===== src/rtl/game_pkg.sv =====
// rtl/game_pkg.sv - shared types and round-robin helper for the player move controller
package game_pkg;

  localparam int DIR_COUNT = 4;

  typedef enum logic [1:0] {
    DIR_UP    = 2'd0,
    DIR_DOWN  = 2'd1,
    DIR_RIGHT = 2'd2,
    DIR_LEFT  = 2'd3
  } dir_t;

  typedef struct packed {
    logic x;
    logic y;
  } grid_pos_t;

  typedef enum logic [1:0] {
    ST_IDLE    = 2'd0,
    ST_PENDING = 2'd1,
    ST_COMMIT  = 2'd2
  } move_state_t;

  // First requesting direction at or after start; meaningful only when req != 0.
  function automatic dir_t rr_pick(input logic [DIR_COUNT-1:0] req, input dir_t start);
    dir_t       pick;
    logic [1:0] idx;
    pick = start;
    for (int i = DIR_COUNT - 1; i >= 0; i--) begin
      idx = start + 2'(i);
      if (req[idx]) pick = dir_t'(idx);
    end
    return pick;
  endfunction

endpackage


===== src/rtl/button_debounce.sv =====
// rtl/button_debounce.sv - 2-flop synchronizer, stability counter and press pulse
module button_debounce #(
  parameter int DEBOUNCE_CYCLES = 250000
) (
  input  logic clk,
  input  logic rst_n,
  input  logic btn,
  output logic press
);

  localparam int              CW       = $clog2(DEBOUNCE_CYCLES + 1);
  localparam logic [CW-1:0]   CNT_LAST = CW'(DEBOUNCE_CYCLES - 1);

  logic          sync1, sync2;
  logic          level, armed;
  logic [CW-1:0] cnt;
  logic          differ;

  // Until a stable release is seen, count released samples instead, so a
  // button held across reset cannot produce a press.
  always_comb begin
    differ = armed ? (sync2 != level) : ~sync2;
  end

  always_ff @(posedge clk or negedge rst_n) begin
    if (!rst_n) begin
      sync1 <= 1'b0;
      sync2 <= 1'b0;
      level <= 1'b0;
      armed <= 1'b0;
      cnt   <= '0;
      press <= 1'b0;
    end else begin
      sync1 <= btn;
      sync2 <= sync1;
      press <= 1'b0;
      if (!differ) begin
        cnt <= '0;
      end else if (cnt == CNT_LAST) begin
        cnt <= '0;
        if (armed) begin
          level <= sync2;
          press <= sync2;
        end else begin
          armed <= 1'b1;
        end
      end else begin
        cnt <= cnt + 1'b1;
      end
    end
  end

endmodule


===== src/rtl/player_move_ctrl.sv =====
// rtl/player_move_ctrl.sv - debounced 4-button player mover on a 2x2 grid, one move per frame_tick
// Optional PLAYER_MOVE_WRAP_EN: edge moves toggle the coordinate instead of being blocked.
module player_move_ctrl
  import game_pkg::*;
#(
  parameter int DEBOUNCE_CYCLES = 250000
) (
  input  logic clk,
  input  logic rst_n,
  input  logic up,
  input  logic down,
  input  logic right,
  input  logic left,
  input  logic frame_tick,
  output logic pos_x,
  output logic pos_y,
  output logic move_valid,
  output logic move_blocked,
  output logic busy
);

  logic [DIR_COUNT-1:0] raw, press, pending, pending_nxt;
  move_state_t          state, state_nxt;
  dir_t                 rr_start, grant_dir;
  grid_pos_t            pos, move_pos, pos_nxt;
  logic                 grant, changed, valid_nxt, blocked_nxt;

  assign raw = {left, right, down, up};

  for (genvar i = 0; i < DIR_COUNT; i++) begin : g_btn
    button_debounce #(.DEBOUNCE_CYCLES(DEBOUNCE_CYCLES)) u_db (
      .clk   (clk),
      .rst_n (rst_n),
      .btn   (raw[i]),
      .press (press[i])
    );
  end

  always_comb begin
    grant       = (state == ST_PENDING) && frame_tick;
    grant_dir   = rr_pick(pending, rr_start);
    pending_nxt = pending;
    if (grant) pending_nxt[grant_dir] = 1'b0;
    // A fresh press of the granted direction re-arms it in the same cycle.
    pending_nxt = pending_nxt | press;

    move_pos = pos;
    case (grant_dir)
      DIR_UP:    move_pos.y = 1'b1;
      DIR_DOWN:  move_pos.y = 1'b0;
      DIR_RIGHT: move_pos.x = 1'b1;
      default:   move_pos.x = 1'b0;
    endcase
    changed = (move_pos != pos);
`ifdef PLAYER_MOVE_WRAP_EN
    if (!changed) begin
      if (grant_dir == DIR_UP || grant_dir == DIR_DOWN) move_pos.y = ~pos.y;
      else                                              move_pos.x = ~pos.x;
    end
    valid_nxt   = grant;
    blocked_nxt = 1'b0;
`else
    valid_nxt   = grant && changed;
    blocked_nxt = grant && !changed;
`endif
    pos_nxt = grant ? move_pos : pos;

    if (grant)            state_nxt = ST_COMMIT;
    else if (|pending_nxt) state_nxt = ST_PENDING;
    else                  state_nxt = ST_IDLE;
  end

  always_ff @(posedge clk or negedge rst_n) begin
    if (!rst_n) begin
      state        <= ST_IDLE;
      pending      <= '0;
      busy         <= 1'b0;
      pos          <= '0;
      move_valid   <= 1'b0;
      move_blocked <= 1'b0;
      rr_start     <= DIR_UP;
    end else begin
      state        <= state_nxt;
      pending      <= pending_nxt;
      busy         <= |pending_nxt;
      pos          <= pos_nxt;
      move_valid   <= valid_nxt;
      move_blocked <= blocked_nxt;
      if (grant) rr_start <= dir_t'(grant_dir + 2'd1);
    end
  end

  assign pos_x = pos.x;
  assign pos_y = pos.y;

endmodule


===== config.mk =====
export PLATFORM = ihp-sg13g2
export DESIGN_NAME = player_move_ctrl
export DESIGN_NICKNAME = d
export VERILOG_FILES = /design/src/rtl/game_pkg.sv /design/src/rtl/button_debounce.sv /design/src/rtl/player_move_ctrl.sv
export SDC_FILE = /design/constraint.sdc
export NUM_CORES = 1
export LEC_CHECK = 0
export BUFFER_PORTS_ARGS = -buffer_cell sg13g2_buf_1
export CAP_MARGIN = 20
export CORE_AREA = 22 22 200 203
export DETAILED_ROUTE_END_ITERATION = 8
export DIE_AREA = 0 0 222 225
export GPL_TIMING_DRIVEN = 1
export SETUP_SLACK_MARGIN = 0.3
export SLEW_MARGIN = 15
export SYNTH_ARGS = -nofsm -noshare
export SYNTH_HDL_FRONTEND = slang
export SYNTH_HIERARCHICAL = 1
export SYNTH_SLANG_ARGS = --single-unit
export TNS_END_PERCENT = 100

===== constraint.sdc =====
create_clock -name clk -period 1.29 [get_ports clk]
set_input_delay 0.1935 -clock clk [delete_from_list [all_inputs] [get_ports clk]]
set_output_delay 0.1935 -clock clk [all_outputs]
set_load 0.05 [all_outputs]

==> results of run 1 <==
-- cells in the mapped netlist (all sizes together) --
cell    count  area, um2
a21o        5       63.5
a21oi       6       54.4
a22oi       1       10.8
and2        6       54.4
and3        5       63.5
and4        5       72.6
buf        13        125
dfrbpq    105       5140
inv        43        234
mux2       15        276
nand2      29        210
nand2b      2       18.1
nand3      28        254
nand3b      3       38.1
nand4      24        261
nor2       71        515
nor2b       7       63.5
nor3       32        290
nor4       48        566
o21ai       6       54.4
or2         3       27.2
or3         1       14.5
xnor2      54        784
xor2       12        174
-- critical path, cell delays in order (launching register included) --
cell	delay, ns
dfrbpq_2	0.20
buf_1	0.07
or3_2	0.17
nand4_1	0.07
buf_2	0.09
nand3_1	0.08
o21ai_1	0.14
nand4_1	0.15
and2_1	0.10
-- layout make-up --
type / instances / area (um2) / share of cell area, %
flip-flops and latches: 105 / 5250 / 40.3
multi-input cells: 363 / 4520 / 34.7
repair buffers: 234 / 2190 / 16.8
clock buffers: 24 / 800 / 6.14
inverters: 43 / 238 / 1.82
clock inverters: 7 / 38.1 / 0.292
-- repair_timing --
item,4_1_cts,5_1_grt
pin swaps,56,81
setup buffers,97,65
endpoints found under the setup margin,67,84
endpoints found under the hold margin,4,0
resized for setup,99,75
hold buffers,4,0
-- cells by family (layout without fill, tap and decap cells) --
kind of cell	after synthesis	in the layout	synth area share, %
compound gates	18	18	1.96
buf+inv	56	308	3.83
mux	15	15	2.94
xor+xnor	66	66	10.2
flops	105	105	54.9
simple gates	264	264	26.1
-- per-layer routing --
| metal | vias to the layer above | part of all wire [%] |
|---|---|---|
| Metal4 | 4 | 3.4 |
| Metal1 | 2389 | - |
| Metal5 | - | 0.081 |
| Metal2 | 2055 | 59 |
| Metal3 | 109 | 38 |
-- per-stage QoR --
step	util, %	instances
after global placement	31.5	579
after CTS	38.6	711
after global routing	41.3	776
final	41.3	776
after detailed placement	31.5	579
after floorplan	-	524
-- flip-flops by register name, summed over array words and instances, names as in the netlist, 2 cells and up --
register / cells
g_btn.u_db/sync1: 4
pending: 4
g_btn.u_db/cnt: 72
g_btn.u_db/armed: 4
g_btn.u_db/sync2: 4
rr_start: 2
g_btn.u_db/level: 4
g_btn.u_db/press: 4
state: 2
-- report_power, final --
group	switching, mW	internal [mW]
combinational	0.441	0.354
sequential	0.0735	4.65
clock	0.960	1.93
-- final timing paths --
check / startpoint / endpoint / slack [ns] / cells past startpoint
setup / recovery: pending[2] / state[0] / 0.12 / 8
hold / removal: frame_tick / state[1] / 0.15 / 3
setup reg to reg: pending[2] / state[0] / 0.12 / 8
hold reg to reg: g_btn[2].u_db/sync1 / g_btn[2].u_db/sync2 / 0.19 / 0
max in group asynchronous: rst_n / busy / 0.65 / 3
min in group asynchronous: rst_n / g_btn[1].u_db/cnt[4] / 0.35 / 2
==> summary.md, run 1 <==
| Metric | Value |
|---|---|
| Placed Instance Area | 9940 um2 |
| Cell Rows | 47 |
| Syn Inst Count | 524 |
| Boundary Pins | 12 |
| GRT busiest layer | Metal2 |
| Number of diodes | 0 |
| Mapped Nets | ~530 |
| Worst Skew | 0.0128 ns |
| Place WS | about 0.038 ns |
| Tot Pwr | approximately 8.4 mW |
| Final Slew Violations | 0 |
| Grt Metal4 use | 0% |
| CP startpoint kind | register |
| Leakage | 1250 nW |
| Die height | 225 um |
| Metal2 Routed Length | 10.2 mm |
| Final period util | 90.9% |
| DR WL/cell | 22.4 um |
| Total number of vias | 4557 |
| Bufs on Longest Clock Path | 2 |
| Remaining Overflow, GRT | 0 |
| Setup-failing EPs final | 0 |
| Initial Util | just under 30% |
| Total GRT Usage | 4.44% |
| Clock sink total | 105 |
| Synth Area per Inst | 17.9 um2 |
| Drt total wl | 17.3 mm |
| Area growth syn-to-layout | 39.2% |
| Largest net degree at the start of global routing | 17 |
| Setup TNS | 0 ns |
| Share of cells above drive strength 1 | 31.1% |
| Tap cells | 0 |
| Ys Warns | 7 |
| Metal2 GRT Util | 11.9% |
| Critical path data arrival time | 1.36 ns |
| # fillers | roughly 1800 |
| Source-to-sink clock delay at the later pin of the worst-skew pair | 0.30 ns |
| Unrepaired setup endpoints after global routing | yes |
| DRC viols | 0 |
| Synth Cell Area | 9370 um2 |
| Seq/Total Area, Yosys | a little over half |
| Slew @ Worst Pin | 0.242 ns |
| Metal4 wire length | 583 um |
| Final Hold Viols | 0 |
| Clk slew on worst S/H paths | 0.03 ns |
| Peak supply drop | 12.5 mV |
| Status | finished, violations left |
| TritonCTS Buffers | 17 |
| Max-fanout violation count | 1 |
| WS Path Type | register to register |
| First-pass GRT wire length | about 27 mm |
| Placer Congestion | around 0.46 |
| Yosys reg bits | 105 |
| Hold slack | 0.149 ns |
| Commonest non-fill, non-tap cell in the layout | buf_1 |
| Req. time, crit path | 1.48 ns |
| Max cap viols | 0 |
| PortBufs | 11 |
| Crit end category | register |
| Worst Hold Class | input pin to register |
| Fmax | between 800 and 900 MHz |
| CTS HTree Levels | 4 |
| Post-synth cell types | 28 |
| Via density | 5.87 |
| Initial DRC count | 212 |
| Drt first pass iters | 4 |
| Number of antenna violations at the first check in global routing | 0 |
| Core area | approximately 32000 um2 |
| Failing checks | fanout limit |
| Min Tclk post-route | 1.17 ns |
| WL Metal3 | roughly 6.6 mm |
| Most frequent cells in the layout | buf_1 (160), nor2_1 (69), dfrbpq_2 (60) |
| Clk root buf | buf_8 |
| Final Cell Area | 13000 um2 |
| Worst slew margin | ~90% |
| Nets | 771 |
| Post-DP HPWL | 9.67 mm |
| Crit path max fanout | 5 |
| PD cells | 645 nW/um2 |
| Worst setup margin | ~0.12 ns |
| Remaining antenna violation count | 0 |
| Die width | 222 um |
| TritonCTS clock tree | built |
| Vias in the first global route | approximately 4400 |
| Metal3 global-route usage | between 6 and 7% |
| Die ar. | 50000 um2 |
(Power assumes the default switching activity.)
==> run 2, diff against run 1 <==
--- a/config.mk
+++ b/config.mk
@@ -7,10 +7,11 @@
 export LEC_CHECK = 0
 export BUFFER_PORTS_ARGS = -buffer_cell sg13g2_buf_1
 export CAP_MARGIN = 20
-export CORE_AREA = 22 22 200 203
+export CORE_AREA = 22 22 147 150
 export DETAILED_ROUTE_END_ITERATION = 8
-export DIE_AREA = 0 0 222 225
+export DIE_AREA = 0 0 169 172
 export GPL_TIMING_DRIVEN = 1
+export PLACE_DENSITY = 0.81
 export SETUP_SLACK_MARGIN = 0.3
 export SLEW_MARGIN = 15
 export SYNTH_ARGS = -nofsm -noshare
==> summary.md, run 2 (synthesized netlist as in run 1, its figures left out) <==
| Metric | Value |
|---|---|
| Status | finished, violations left (unchanged) |
| Failing checks | fanout limit, setup timing (was fanout limit) |
| Source-to-sink clock delay at the later pin of the worst-skew pair | 0.34 ns (was 0.30 ns) |
| Leakage | 293 nW (was 1250 nW) |
| Nets | 753 (was 771) |
| Clk slew on worst S/H paths | 0.04 ns (was 0.03 ns) |
| Max reg flops | 72 (unchanged) |
| Largest net degree at the start of global routing | 17 (unchanged) |
| Placed insts | 574 (was 579) |
| Place WS | 0.0636 ns (was 0.0381 ns) |
| TritonCTS clock tree | built (unchanged) |
| Core area | 15600 um2 (was 31600 um2) |
| Peak supply drop | 8.88 mV (was 12.5 mV) |
| Placer Congestion | 0.488 (was 0.458) |
| Crit-path most repeated cell | nand4_1 (unchanged) |
| Remaining antenna violation count | 0 (unchanged) |
| Final Slew Violations | 0 (unchanged) |
| Clk pwr share | 25.2% (was 34.4%) |
| Bufs on Longest Clock Path | 2 (unchanged) |
| Final Hold Viols | 0 (unchanged) |
| Comb power frac | 11.0% (was 9.4%) |
| PortBufs | 11 (unchanged) |
| Crit path max fanout | 7 (was 5) |
| Via density | 6.99 (was 5.87) |
| Post-DP HPWL | 9.75 mm (was 9.67 mm) |
| Setup TNS | -0.161 ns (was 0 ns) |
| Tap cells | 0 (unchanged) |
| Remaining Overflow, GRT | 0 (unchanged) |
| WS Path Type | register to register (unchanged) |
| Fmax | 724 MHz (was 852 MHz) |
| DR WL/cell | 29.4 um (was 22.4 um) |
| Final period util | 107% (was 90.9%) |
| Min Tclk post-route | 1.38 ns (was 1.17 ns) |
| Clk root buf | buf_4 (was buf_8) |
| Number of antenna violations at the first check in global routing | 0 (unchanged) |
| Switching part of the total power | 19.3% (was 17.5%) |
| Die ar. | 29100 um2 (was 50000 um2) |
| Crit path largest cell delay | 0.27 ns (was 0.20 ns) |
| Cell Rows | 33 (was 47) |
| TritonCTS Buffers | 17 (unchanged) |
| Drt total wl | 22.3 mm (was 17.3 mm) |
| Unrepaired setup endpoints after global routing | yes (unchanged) |
| Die width | 169 um (was 222 um) |
| Max-fanout violation count | 1 (unchanged) |
| Clock sink total | 105 (unchanged) |
| Most frequent cells in the layout | buf_1 (146), nor2_1 (65), dfrbpq_2 (65) (was buf_1 (160), nor2_1 (69), dfrbpq_2 (60)) |
| Int Power | 5.97 mW (was 6.94 mW) |
| Non-Filler Instances | 759 (was 776) |
| CTS HTree Levels | 4 (unchanged) |
| Worst setup margin | -0.0911 ns (was 0.117 ns) |
| CP max-delay cell | nand4_1 (was dfrbpq_2) |
| Total number of vias | 5305 (was 4557) |
| Initial Util | 60.2% (was 29.7%) |
| Area growth syn-to-layout | 33.7% (was 39.2%) |
| Crit end category | register (unchanged) |
| Power share of the sequential group | 63.9% (was 56.2%) |
| Req. time, crit path | 1.52 ns (was 1.48 ns) |
| Reg2Reg Depth | 7 (was 8) |
| PD cells | 591 nW/um2 (was 645 nW/um2) |
| Max cap viols | 0 (unchanged) |
| Initial DRC count | 435 (was 212) |
| Slew @ Worst Pin | 0.279 ns (was 0.242 ns) |
| Worst slew margin | 88.9% (was 90.3%) |
| Worst Skew | 0.00693 ns (was 0.0128 ns) |
| Critical path data arrival time | 1.61 ns (was 1.36 ns) |
| Crit-path cells | nand3b_1 -> nand4_1 -> buf_1 -> nand3_1 -> and4_1 -> nand4_1 -> and2_1 (was buf_1 -> or3_2 -> nand4_1 -> buf_2 -> nand3_1 -> o21ai_1 -> nand4_1 -> and2_1) |
| Switching Power | 1.43 mW (was 1.47 mW) |
| First-pass GRT wire length | 27.5 mm (was 26.7 mm) |
| Worst Hold Class | input pin to register (unchanged) |
| DRC viols | 0 (unchanged) |
| Drt first pass iters | 5 (was 4) |
| Number of diodes | 0 (unchanged) |
| CP startpoint kind | register (unchanged) |
| Total GRT Usage | 8.10% (was 4.44%) |
| Vias in the first global route | 4435 (was 4449) |
| Share of cells above drive strength 1 | 32.3% (was 31.1%) |
| Min-Delay Path Depth | 3 (unchanged) |
| Reg with most FFs | g_btn.u_db/cnt (unchanged) |
| Setup-failing EPs final | 4 (was 0) |
| Tot Pwr | 7.40 mW (was 8.42 mW) |
| Die height | 172 um (was 225 um) |
| Boundary Pins | 12 (unchanged) |
| Commonest non-fill, non-tap cell in the layout | buf_1 (unchanged) |
-- run 2: path summary, 6_finish.rpt --
kind	start	endpoint	slack [ns]
worst max-delay path	pending[3]	state[0]	-0.09
worst min-delay path	frame_tick	state[1]	0.12
worst max register to register	pending[3]	state[0]	-0.09
worst min register to register	g_btn[2].u_db/sync1	g_btn[2].u_db/sync2	0.20
max in group asynchronous	rst_n	g_btn[2].u_db/cnt[1]	0.72
min in group asynchronous	rst_n	g_btn[0].u_db/cnt[14]	0.18
-- run 2: final cells by class --
class | count | area (um2)
Multi-Input combinational cell | 363 | 4530
Sequential cell | 105 | 5260
Clock buffer | 25 | 450
Timing Repair Buffer | 216 | 2010
Fill cell | 500 | 3040
Inverter | 43 | 240
Clock inverter | 7 | 38.1
-- run 2: metal layers --
layer   GRT usage (%)  vias to the layer above  wire length [um]
Metal4          0.366                       10              3160
Metal1              -                     2359                 -
Metal2           23.2                     2458             11300
Metal5              0                        -                29
Metal3           10.6                      478              7760
-- run 2: worst max-delay path, delay by kind of cell, from the launching register on --
family / cells / cell delay [ns]
buffers and inverters: 1 / 0.15
DFF: 1 / 0.24
and+or+nand+nor: 6 / 0.89
-- run 2: power groups by stage --
stage	registers (mW)	logic, mW	clock network, mW
4_1_cts	4.71	0.689	1.84
5_1_grt	4.73	0.854	1.99
3_3_place_gp	4.77	0.576	0
3_5_place_dp	4.78	0.590	0
6_report	4.72	0.811	1.86
2_1_floorplan	4.86	0.325	0
-- run 2: stage by stage --
| step | util (%) | hold slack, ns | area (um2) |
|---|---|---|---|
| after global routing | 80.4 | 0.101 | 12500 |
| after CTS | 74.6 | 0.0874 | 11600 |
| after detailed placement | 63.6 | 0.184 | 9910 |
| after global placement | 63.6 | 0.185 | 9910 |
| after floorplan | - | 0.184 | 9530 |
| final | 80.4 | 0.121 | 12500 |
-- run 2: what timing repair did --
| item | CTS | global route |
|---|---|---|
| resized for setup | 92 | 80 |
| hold buffers | 4 | 0 |
| setup buffers | 87 | 62 |
| pin swaps | 53 | 74 |
| gates cloned | 0 | 0 |
| endpoints found under the hold margin | 4 | 0 |
| setup endpoints to repair | 70 | 91 |
